[config.mk]
export PLATFORM = asap7
export DESIGN_NAME = pwm2throttle_flat
export DESIGN_NICKNAME = d
export VERILOG_FILES = /design/src/rtl/pwm2throttle_if.sv /design/src/rtl/pwm2throttle.sv /design/src/flat_wrapper.sv
export SDC_FILE = /design/constraint.sdc
export NUM_CORES = 1
export LEC_CHECK = 0
export BUFFER_PORTS_ARGS = -buffer_cell BUFx2_ASAP7_75t_R
export CAP_MARGIN = 40
export CORE_UTILIZATION = 35
export CORNER = BC
export DETAILED_ROUTE_END_ITERATION = 12
export GPL_TIMING_DRIVEN = 0
export PLACE_DENSITY = 0.63
export SYNTH_ARGS = -nofsm -noshare
export SYNTH_HDL_FRONTEND = slang
export SYNTH_SLANG_ARGS = --single-unit
[constraint.sdc]
# times in ps, capacitances in fF
create_clock -name clock -period 1690 [get_ports clock]
set_clock_uncertainty 15 [all_clocks]
set_input_delay 338 -clock clock [delete_from_list [all_inputs] [get_ports clock]]
set_output_delay 338 -clock clock [all_outputs]
set_load 2 [all_outputs]
[src/rtl/pwm2throttle_if.sv]
// rtl/pwm2throttle_if.sv - decoded throttle result bus from the PWM receiver
interface pwm2throttle_if;
    logic [7:0]  throttle_setting;
    logic [11:0] pulse_time_us;
    logic        idle;
    logic        valid;
    logic        pulse_error;
    logic        signal_lost;

    modport master (
        output throttle_setting,
        output pulse_time_us,
        output idle,
        output valid,
        output pulse_error,
        output signal_lost
    );

    modport slave (
        input throttle_setting,
        input pulse_time_us,
        input idle,
        input valid,
        input pulse_error,
        input signal_lost
    );
endinterface

[src/rtl/pwm2throttle.sv]
// rtl/pwm2throttle.sv - measures RC/ESC PWM high time in us and decodes it to an 8-bit throttle
module pwm2throttle #(
    parameter int CLKS_PER_US  = 27,
    parameter int IDLE_MAX_US  = 1000,
    parameter int MIN_VALID_US = 800,
    parameter int MAX_VALID_US = 2200,
    parameter int TIMEOUT_US   = 25000
) (
    input  logic                  clock,
    input  logic                  reset,
    input  logic                  pwm_in,
    pwm2throttle_if.master        res_o
);

    localparam int              PW       = (CLKS_PER_US > 1) ? $clog2(CLKS_PER_US) : 1;
    localparam logic [PW-1:0]   PS_LAST  = PW'(CLKS_PER_US - 1);
    localparam logic [14:0]     TO_LAST  = 15'(TIMEOUT_US - 1);
    localparam logic [11:0]     IDLE_W   = 12'(IDLE_MAX_US);
    localparam logic [11:0]     MIN_W    = 12'(MIN_VALID_US);
    localparam logic [11:0]     MAX_W    = 12'(MAX_VALID_US);
    localparam logic [11:0]     ZERO_MAX = 12'd1064;
    localparam logic [11:0]     FULL_MIN = 12'd1864;
    localparam logic [17:0]     NUM_FULL = 18'd204400;

    typedef enum logic [2:0] {
        S_WAIT_RISE,
        S_MEASURE,
        S_CLASSIFY,
        S_DIVIDE,
        S_DONE
    } state_t;

    // The synchronizer is deliberately unreset so a line already high at reset release is not seen as a rise.
    logic sync1_q, sync2_q, prev_q;
    always_ff @(posedge clock) begin
        sync1_q <= pwm_in;
        sync2_q <= sync1_q;
        prev_q  <= sync2_q;
    end

    logic rise, fall;
    assign rise = sync2_q & ~prev_q;
    assign fall = ~sync2_q & prev_q;

    logic [PW-1:0] presc_q, presc_d;
    logic [14:0]   to_cnt_q, to_cnt_d;
    logic          tick, timeout_hit;

    assign tick        = (presc_q == PS_LAST);
    assign presc_d     = (rise || tick) ? '0 : presc_q + 1'b1;
    assign to_cnt_d    = rise ? '0 : ((tick && to_cnt_q != 15'h7FFF) ? to_cnt_q + 15'd1 : to_cnt_q);
    assign timeout_hit = tick && !rise && (to_cnt_q == TO_LAST);

    always_ff @(posedge clock) begin
        if (reset) begin
            presc_q  <= '0;
            to_cnt_q <= '0;
        end else begin
            presc_q  <= presc_d;
            to_cnt_q <= to_cnt_d;
        end
    end

    state_t      state_q;
    logic [11:0] width_q, width_d;
    logic [17:0] num_q, num_calc;
    logic [9:0]  rem_q, rem_nx;
    logic [10:0] rem_sh;
    logic [17:0] quot_nx;
    logic [4:0]  div_cnt_q;
    logic        err_cls_q, idle_cls_q, ge;
    logic [7:0]  throttle_q, thr_nx;
    logic [11:0] ptime_q;
    logic        idle_q, valid_q, perr_q, lost_q;

    assign width_d  = (tick && width_q != 12'hFFF) ? width_q + 12'd1 : width_q;
    assign num_calc = ({6'd0, width_q} - 18'd1064) * 18'd255 + 18'd400;

    // Restoring divide by 800: quotient bits shift into num_q as dividend bits shift out.
    assign rem_sh  = {rem_q, num_q[17]};
    assign ge      = (rem_sh >= 11'd800);
    assign rem_nx  = ge ? 10'(rem_sh - 11'd800) : rem_sh[9:0];
    assign quot_nx = {num_q[16:0], ge};
    assign thr_nx  = (|quot_nx[17:8]) ? 8'hFF : quot_nx[7:0];

    always_ff @(posedge clock) begin
        if (reset) begin
            state_q    <= S_WAIT_RISE;
            width_q    <= '0;
            num_q      <= '0;
            rem_q      <= '0;
            div_cnt_q  <= '0;
            err_cls_q  <= 1'b0;
            idle_cls_q <= 1'b0;
            throttle_q <= '0;
            ptime_q    <= '0;
            idle_q     <= 1'b1;
            valid_q    <= 1'b0;
            perr_q     <= 1'b0;
            lost_q     <= 1'b1;
        end else begin
            valid_q <= 1'b0;
            perr_q  <= 1'b0;
            if (timeout_hit) begin
                state_q    <= S_WAIT_RISE;
                lost_q     <= 1'b1;
                idle_q     <= 1'b1;
                throttle_q <= '0;
            end else begin
                case (state_q)
                    S_WAIT_RISE: begin
                        if (rise) begin
                            state_q <= S_MEASURE;
                            width_q <= '0;
                        end
                    end
                    S_MEASURE: begin
                        width_q <= width_d;
                        if (fall) state_q <= S_CLASSIFY;
                    end
                    S_CLASSIFY: begin
                        err_cls_q  <= (width_q < MIN_W) || (width_q > MAX_W);
                        idle_cls_q <= (width_q <= IDLE_W);
                        if (width_q <= ZERO_MAX)      num_q <= '0;
                        else if (width_q >= FULL_MIN) num_q <= NUM_FULL;
                        else                          num_q <= num_calc;
                        rem_q     <= '0;
                        div_cnt_q <= '0;
                        state_q   <= S_DIVIDE;
                    end
                    S_DIVIDE: begin
                        num_q     <= quot_nx;
                        rem_q     <= rem_nx;
                        div_cnt_q <= div_cnt_q + 5'd1;
                        if (div_cnt_q == 5'd17) begin
                            state_q <= S_DONE;
                            if (err_cls_q) begin
                                perr_q <= 1'b1;
                            end else begin
                                throttle_q <= thr_nx;
                                ptime_q    <= width_q;
                                idle_q     <= idle_cls_q;
                                lost_q     <= 1'b0;
                                valid_q    <= 1'b1;
                            end
                        end
                    end
                    S_DONE: begin
                        state_q <= S_WAIT_RISE;
                    end
                    default: begin
                        state_q <= S_WAIT_RISE;
                    end
                endcase
            end
        end
    end

    assign res_o.throttle_setting = throttle_q;
    assign res_o.pulse_time_us    = ptime_q;
    assign res_o.idle             = idle_q;
    assign res_o.valid            = valid_q;
    assign res_o.pulse_error      = perr_q;
    assign res_o.signal_lost      = lost_q;

endmodule
[src/flat_wrapper.sv]
// flat-port wrapper written by rule: the top's interface ports become plain ports
module pwm2throttle_flat 
#(
    parameter int CLKS_PER_US  = 27,
    parameter int IDLE_MAX_US  = 1000,
    parameter int MIN_VALID_US = 800,
    parameter int MAX_VALID_US = 2200,
    parameter int TIMEOUT_US   = 25000
)
  (clock, reset, pwm_in, res_o_throttle_setting, res_o_pulse_time_us, res_o_idle, res_o_valid, res_o_pulse_error, res_o_signal_lost);
  pwm2throttle_if res_o_i ();
  input  logic clock;
  input  logic reset;
  input  logic pwm_in;
  output wire logic [$bits(res_o_i.throttle_setting)-1:0] res_o_throttle_setting;
  output wire logic [$bits(res_o_i.pulse_time_us)-1:0] res_o_pulse_time_us;
  output wire logic [$bits(res_o_i.idle)-1:0] res_o_idle;
  output wire logic [$bits(res_o_i.valid)-1:0] res_o_valid;
  output wire logic [$bits(res_o_i.pulse_error)-1:0] res_o_pulse_error;
  output wire logic [$bits(res_o_i.signal_lost)-1:0] res_o_signal_lost;
  assign res_o_throttle_setting = res_o_i.throttle_setting;
  assign res_o_pulse_time_us = res_o_i.pulse_time_us;
  assign res_o_idle = res_o_i.idle;
  assign res_o_valid = res_o_i.valid;
  assign res_o_pulse_error = res_o_i.pulse_error;
  assign res_o_signal_lost = res_o_i.signal_lost;
  pwm2throttle #(.CLKS_PER_US(CLKS_PER_US), .IDLE_MAX_US(IDLE_MAX_US), .MIN_VALID_US(MIN_VALID_US), .MAX_VALID_US(MAX_VALID_US), .TIMEOUT_US(TIMEOUT_US)) u_core (.clock(clock), .reset(reset), .pwm_in(pwm_in), .res_o(res_o_i));
endmodule
* Word-level counts from Yosys, hierarchy flattened
Cells that the tools add are included.
** Storage, ports and cells
- Word-level logic and storage cells :: 89
- Bits in registers :: 97
- Input port bits :: 3
** Operators by class
- Eq/ne operators :: 12
- Reductions and logical operators :: 21
- Magnitude comparators :: 6
- Mux-type cells :: 16
- Multipliers :: 1
- Bitwise operators :: 8
- Add/subtract/negate cells :: 7
** Operators by type and width (number)
- 2-to-1 mux 18 bit :: 2
- case mux 18 bit (2 select lines) :: 1
- 2-to-1 mux 12 bit :: 2
- case mux 12 bit (2 select lines) :: 1
- case mux 10 bit (2 select lines) :: 1
- adder 18 x 9 -> 18 bit, second input constant :: 1
- multiplier 18 x 8 -> 18 bit, second input constant :: 1
- adder 15 x 1 -> 15 bit, second input constant :: 1
- equality test 15 bit, second input constant :: 1
- != test 15 bit, second input constant :: 1
- subtractor 12 x 11 -> 13 bit, second input constant :: 1
- adder 12 x 1 -> 12 bit, second input constant :: 1
- greater-or-equal comparator 12 x 11 -> 1 bit, second input constant :: 1
- greater-than comparator 12 bit, second input constant :: 1
- less-or-equal comparator 12 x 10 -> 1 bit, second input constant :: 1
- less-or-equal comparator 12 x 11 -> 1 bit, second input constant :: 1
- less-than comparator 12 x 10 -> 1 bit, second input constant :: 1
- != test 12 bit, second input constant :: 1
- case mux 3 bit (4 select lines) :: 1
- greater-or-equal comparator 11 x 10 -> 1 bit, second input constant :: 1
- adder 5 x 1 -> 5 bit, second input constant :: 2
- equality test 5 bit, second input constant :: 2
- 2-to-1 mux 10 bit :: 1
- case mux 5 bit (2 select lines) :: 1
- 20 further kinds :: 43

* Logic depth before layout (Yosys ltp)
Gate-level depths: netlist of run 1.
- Word-level depth :: 7
- Gate-level depth with buffers :: 22
- Depth with buffers taken out :: 20

* Worst setup path after synthesis of run 1
OpenSTA, ideal clock, no wires.
- Path kind :: reg-to-reg
- From :: register u_core.width_q[6]
- To :: register u_core.num_q[15]
- Stages on the path, launching flop included :: 19
- Data required time :: 1660.3 ps
- Clock period less this slack :: 630.1 ps
- Library setup time :: 14.7 ps
- Setup slack :: 1059.9 ps
- Data arrival time :: 600.3 ps
- Cells stage by stage :: DFFHQNx1 -> BUFx2 -> AND3x1 -> AND2x2 -> XNOR2x2 -> FAx1 -> FAx1 -> FAx1 -> INVx1 -> FAx1 -> OR2x2 -> OA211x2 -> AO221x1 -> OA211x2 -> AO31x2 -> OR4x1 -> XNOR2x2 -> OA22x2 -> AOI21x1
** Between the ends
- Word-level cells in the longest chain between the ends :: 6
** Ends and longest elaborated chain
- from (decl) :: line pwm2throttle.sv:65 : logic [11:0] width_q, width_d;
- from (signal assigned) :: line pwm2throttle.sv:118 : width_q <= width_d;
- subtractor 12 x 11 -> 13 bit :: line pwm2throttle.sv:77 : assign num_calc = ({6'd0, width_q} - 18'd1064) * 18'd255 + 18'd400;
- multiplier 18 x 8 -> 18 bit :: line pwm2throttle.sv:77
- adder 18 x 9 -> 18 bit :: line pwm2throttle.sv:77
- 2-to-1 mux 18 bit :: line pwm2throttle.sv:125 : else if (width_q >= FULL_MIN) num_q <= NUM_FULL;
- 2-to-1 mux 18 bit * :: line pwm2throttle.sv:124 : if (width_q <= ZERO_MAX) num_q <= '0;
- case mux 18 bit (2 select lines) * :: line pwm2throttle.sv:110 : case (state_q)
- to (signal assigned) :: line pwm2throttle.sv:126 : else num_q <= num_calc;
- to (signal assigned) :: line pwm2throttle.sv:132 : num_q <= quot_nx;
- to (decl) :: line pwm2throttle.sv:66 : logic [17:0] num_q, num_calc;
Mark *: on every way between the ends. The rest lies on a longest branch, timed or not.
A chain may end at the register's enable or synchronous reset.

* Worst setup path after layout of run 1
Ends and elaborated chain as after synthesis.

==> results of run 1 <==
==> where the power goes <==
part | internal [mW] | total, mW | switching, mW
combinational | 0.00344 | 0.00878 | 0.00528
sequential | 0.0873 | 0.0883 | 0.00106
clock | 0.0167 | 0.0520 | 0.0353
total | 0.107 | 0.149 | 0.0417
==> metrics by stage <==
step                      cell area (um^2)  hold WS, ps  worst slack (ps)  cells  total power, mW
after CTS                            109.1        15.19              1011    979           0.1497
after global placement               107.4        15.40              1019    963           0.1006
final                                109.1        15.15              1013    979           0.1491
after global routing                 109.1        16.29             985.9    979           0.1527
after floorplan                      102.0        13.16              1060    814          0.09926
after detailed placement             107.4        15.25              1013    963           0.1006
==> critical path: stages (launching register included) <==
cell and delay (ps):
DFFHQNx1 54, BUFx2 31, AND3x1 33, AND2x2 20, XNOR2x2 31, FAx1 83
FAx1 72, FAx1 38, INVx1 15, FAx1 61, OR2x2 27, OA211x2 27
AO221x1 30, OA211x2 30, AO31x2 17, OR4x1 28, XNOR2x2 22, OA22x2 20
AOI21x1 8
==> area by class of cell <==
type                            instances  share of cell area, %
Tap cell                              124                  3.313
Clock buffer                            9                 0.8417
Sequential cell                        97                  25.92
Multi-Input combinational cell        536                  58.77
Timing Repair Buffer                   25                  1.670
Buffer                                 46                  3.313
Inverter                              135                  5.464
Clock inverter                          7                 0.7081
==> registers in the layout (all words and copies together), names as in the netlist <==
register	count
u_core.num_q	18
u_core.to_cnt_q	15
u_core.res_o.pulse_time_us	12
u_core.width_q	12
u_core.rem_q	10
u_core.res_o.throttle_setting	8
u_core.div_cnt_q	5
u_core.presc_q	5
u_core.state_q	3
u_core.err_cls_q	1
u_core.idle_cls_q	1
u_core.prev_q	1
u_core.res_o.idle	1
u_core.res_o.pulse_error	1
u_core.res_o.signal_lost	1
u_core.res_o.valid	1
u_core.sync1_q	1
u_core.sync2_q	1
==> worst paths after layout <==
kind | from | to | slack (ps)
setup / recovery | u_core.width_q[6] | u_core.num_q[15] | 1013
hold / removal | u_core.sync1_q | u_core.sync2_q | 15
setup reg to reg | u_core.width_q[6] | u_core.num_q[15] | 1013
hold reg to reg | u_core.sync1_q | u_core.sync2_q | 15
==> per-layer routing <==
metal	up-vias	track usage [%]	part of all wire (%)
M3	261	12.11	47
M6	0	0	0
M4	34	1.467	6.7
M5	0	1.330	1.9
M1	2699	-	-
M2	3870	16.02	44
M7	-	0	0
==> cell usage after synthesis, drive strengths merged <==
cell type | n | area share (%)
INV | 135 | 5.8
DFFHQN | 97 | 28
OR3 | 52 | 4.6
XNOR2 | 52 | 8.2
AND2 | 47 | 4.1
BUF | 46 | 3.5
AO21 | 45 | 3.9
FA | 43 | 8.6
OA211 | 39 | 4.5
NAND2 | 32 | 2.7
OA21 | 27 | 2.7
AND3 | 21 | 1.8
AOI21 | 19 | 2.2
NOR2 | 19 | 1.6
XOR2 | 19 | 3.0
OR2 | 17 | 1.5
AND4 | 15 | 1.5
MAJ | 14 | 1.8
OAI22 | 13 | 1.9
OR4 | 13 | 1.3
AO221 | 10 | 1.4
OAI21 | 10 | 1.1
AOI211 | 8 | 1.4
OA22 | 6 | 0.86
OR5 | 4 | 0.46
AND5 | 3 | 0.51
AO22 | 3 | 0.39
AO32 | 3 | 0.34
AO211 | 1 | 0.23
AO31 | 1 | 0.23
==> kinds of logic (layout without fill, tap and decap cells) <==
family	after synthesis	in the layout	share of synthesized area, %
AOI/OAI and AO/OA	185	185	21.05
xor gates and xnor gates	71	71	11.19
adders and majority gates	57	57	10.41
buffers and inverters	181	222	9.391
DFF	97	97	27.73
and+or+nand+nor	223	223	20.23
==> impl_metrics.toml, run 1 <==
[drt]
drc_errors = 0
viasPerCell = 7.011
dr_wl_m3_um = 883
dr.first_iter.drc_count = 207
first_pass_iters = 4
num_vias = 6864
totalWireLength_mm = 1.877
drtAntennaViolNets = 0
m4_length_um = 126
wl_m2_um = 831
wl_per_cell_um = 1.917

[worst_setup_path]
worstPathArrival_ps = 703
path_max_fanout = 10
critical_path_required_ps = 1716
cp-end-kind = "register"
rr_worst_depth = 18
setup.worst_path.class = "reg -> reg"
start_kind = "register"

[clocking]
cts_tree = "done"
clock_path_buffers = 2
holdBufCountCts = 0
post-cts-setup-buffer-count = 0
root_buffer = "BUFx4"
h-tree-depth = 3
clk_latency_ps = 53
clk_pin_slew_ps = 27
clock-sinks = 97
cts_buffers = 9
cts-resized-gates = 0

[synthesis]
yosysSeqAreaShare_pct = 27.73
ys_warn_count = 1
avgSynthCellArea_um2 = 0.1253
syn_nets = 860
netlist_area_um2 = 102.0
ys_ff_latch = 97
syn_inst = 814
ys_types = 44

[sta]
rsz0062_at_grt = "false"
tns_ps = 0
worstMarginPinSlew_ps = 126.3
fin_crit_sh_pct = 40.05
slew_violations = 0
relSlewSlack_pct = 60.53
fmax_ghz = 1.477
setup_violations = 0
hold_violations = 0
fin_crit_ps = 676.9

[floorplanning]
die_w_um = 19.07
io-pin-count = 27
rows = 62
start_util_pct = 35.82
die_y_um = 19.07
die_area_um2 = 363.7
core_um2 = 284.7

[place]
place_congestion = 0.5625
hpwlAfterDp_mm = 1.486
port_buffers = 25

[cells_and_area]
layout-drive-gt1-share_pct = 37.08
area_growth_pct = 6.989
nFillCells = 1394
mostFrequentLayoutCells = "INVx1 (133), DFFHQNx1 (97), BUFx2 (63)"
n_antenna_cell = 0
nNetsFinal = 896
seqCellArea_um2 = 28.29
final_common_cell = "INVx1"
multi_input_area_um2 = 64.14
fin_util_pct = 38.33

[flow_run]
cap_violations = 0

[power]
power_leakage_nw = 77.11
ir_drop_uv = 663.2
power_density_mw_per_mm2 = 1366

[hold_path]
holdPathStages = 1
hold_path_class = "reg -> reg"

[global_routing]
grt_max_degree = 19
gr-usage-all-layers_pct = 6.348
grt_pass1_wl_mm = 3.011
grt_pass1_vias = 6151
gr-total-overflow = 0

[outcome]
status = "completed"
(Power assumes the default switching activity.)
==> inputs of run 2 (changes only) <==
==> constraint.sdc (replaced) <==
# times in ps, capacitances in fF
create_clock -name clock -period 660 [get_ports clock]
set_clock_uncertainty 15 [all_clocks]
set_input_delay 132 -clock clock [delete_from_list [all_inputs] [get_ports clock]]
set_output_delay 132 -clock clock [all_outputs]
set_load 2 [all_outputs]
==> impl_metrics.toml, run 2 (same netlist as run 1, synthesis figures left out) <==
[hold_path]
min_to = "u_core.sync2_q"
hold_path_class = "reg -> reg"
holdPathStages = 1
min_from = "u_core.sync1_q"

[worst_setup_path]
path_max_fanout = 10
path_common_cell = "FAx1"
start_kind = "register"
setup.worst_path.class = "reg -> reg"
path_cells = "BUFx2 > AND3x1 > AND2x2 > XNOR2x2 > FAx1 > BUFx3 > FAx1 > FAx1 > INVx1 > FAx1 > OR2x2 > OA211x2 > AO221x1 > OA211x2 > AO31x2 > OR4x1 > XNOR2x2 > OA22x2 > AOI21x1"
r2r-start = "u_core.width_q[6]"
critical_path_required_ps = 687
r2r-end = "u_core.num_q[15]"
rr_worst_depth = 19
regToRegSetupSlack_ps = 27
crit_path_top_delay_cell = "FAx1"
critical_path.max_stage_delay_ps = 61
cp-end-kind = "register"
worstPathArrival_ps = 660

[place]
hpwlAfterDp_mm = 1.486
place_congestion = 0.5625
port_buffers = 25

[power]
power_frac_comb_pct = 5.9
power_leakage_nw = 77.80
pwr-share-clk_pct = 34.9
power_frac_seq_pct = 59.3
power_density_mw_per_mm2 = 3481
p_sw_uw = 106.5
p_int_uw = 274.9
ir_drop_uv = 1700
swShare_pct = 27.91

[sta]
fin_crit_ps = 633.4
hold_violations = 0
tns_ps = 0
fmax_ghz = 1.579
holdWs_ps = 15.21
slew_violations = 0
setup_violations = 0
worstMarginPinSlew_ps = 98.47
relSlewSlack_pct = 69.23
rsz0062_at_grt = "false"
fin_crit_sh_pct = 95.98

[drt]
drtAntennaViolNets = 0
dr_wl_m3_um = 881
drc_errors = 0
dr.first_iter.drc_count = 185
wl_m2_um = 820
wl_per_cell_um = 1.902
num_vias = 6815
totalWireLength_mm = 1.872
m4_length_um = 134
viasPerCell = 6.926
first_pass_iters = 4

[clocking]
clock-sinks = 97
root_buffer = "BUFx4"
clk_latency_ps = 53
h-tree-depth = 3
clock_path_buffers = 2
cts_tree = "done"
cts_buffers = 9
cts-resized-gates = 0
clk_pin_slew_ps = 27

[cells_and_area]
largest_reg_flops = 18
mostFrequentLayoutCells = "INVx1 (133), DFFHQNx1 (97), BUFx2 (63)"
area_growth_pct = 7.418
n_antenna_cell = 0
top_register = "u_core.num_q"
layout-drive-gt1-share_pct = 37.44
top_regs = "u_core.num_q (18), u_core.to_cnt_q (15)"
nFillCells = 1392
final_common_cell = "INVx1"
nNetsFinal = 901

[global_routing]
grt_max_degree = 19
gr-total-overflow = 0
grt_pass1_wl_mm = 3.016
grt_pass1_vias = 6160
gr-usage-all-layers_pct = 6.355

[outcome]
status = "completed"

[floorplanning]
die_w_um = 19.07
die_y_um = 19.07
die_area_um2 = 363.7
rows = 62
start_util_pct = 35.82
core_um2 = 284.7
io-pin-count = 27

[flow_run]
cap_violations = 0
## run 2: cell types whose count changed in the layout (fill, tap and decap cells not counted)
cell   change
BUFx3      +5
## run 2: what timing repair did
action	4_1_cts	5_1_grt
hold buffers	0	0
setup endpoints to repair	2	3
setup buffers	2	3
pin swaps	1	2
## run 2: how the worst max path moves through the flow
| stage | from | endpoint | cells after the start | slack (ps) |
|---|---|---|---|---|
| floorplan | u_core.width_q[6] | u_core.num_q[15] | 18 | 30 |
| global placement | u_core.width_q[6] | u_core.num_q[15] | 18 | -11 |
| detailed placement | u_core.width_q[3] | u_core.num_q[15] | 18 | -17 |
| CTS | u_core.width_q[6] | u_core.num_q[15] | 18 | 13 |
| global route | u_core.width_q[6] | u_core.num_q[15] | 18 | 0.3 |
| finish | u_core.width_q[6] | u_core.num_q[15] | 19 | 27 |
## run 2: layer usage
layer / part of all wire [%] / vias up / global-route usage, %
M1: - / 2709 / -
M2: 44 / 3801 / 16.03
M3: 47 / 276 / 12.13
M4: 7.2 / 29 / 1.467
M5: 1.9 / 0 / 1.330
M6: 0 / 0 / 0
M7: 0 / - / 0
## run 2: cell type report
cell class / instances / area, um^2 / area share [%]
Tap cell: 124 / 3.616 / 3.300
Clock buffer: 9 / 0.9185 / 0.8383
Clock inverter: 7 / 0.7727 / 0.7053
Timing Repair Buffer: 30 / 2.260 / 2.063
Multi-Input combinational cell: 536 / 64.14 / 58.54
Sequential cell: 97 / 28.29 / 25.81
Buffer: 46 / 3.616 / 3.300
Inverter: 135 / 5.963 / 5.442
## run 2: through the flow
stage	area [um^2]	setup slack (ps)	utilization, %	instances	power [mW]
6_report	109.6	26.55	38.48	984	0.3815
5_1_grt	109.6	0.2546	38.48	984	0.3908
4_1_cts	109.3	13.46	38.39	981	0.3831
3_5_place_dp	107.4	-17.22	37.73	963	0.2576
3_3_place_gp	107.4	-11.49	37.73	963	0.2575
2_1_floorplan	102.0	29.95	-	814	0.2541
## run 2: critical path, delay by kind of cell, from the launching register on
kind | cells | cell delay (ps)
adders and majority gates | 4 | 193
xor gates and xnor gates | 2 | 52
and+or+nand+nor | 4 | 107
DFF | 1 | 54
buffers and inverters | 3 | 65
AOI/OAI and AO/OA | 6 | 133
## run 2: power groups by stage
stage / Sequential (mW) / Clock [mW] / Combinational (mW)
6_report: 0.226 / 0.133 / 0.0224
4_1_cts: 0.226 / 0.135 / 0.0224
5_1_grt: 0.226 / 0.141 / 0.0234
2_1_floorplan: 0.235 / 0 / 0.0192
3_5_place_dp: 0.235 / 0 / 0.0224
3_3_place_gp: 0.235 / 0 / 0.0223
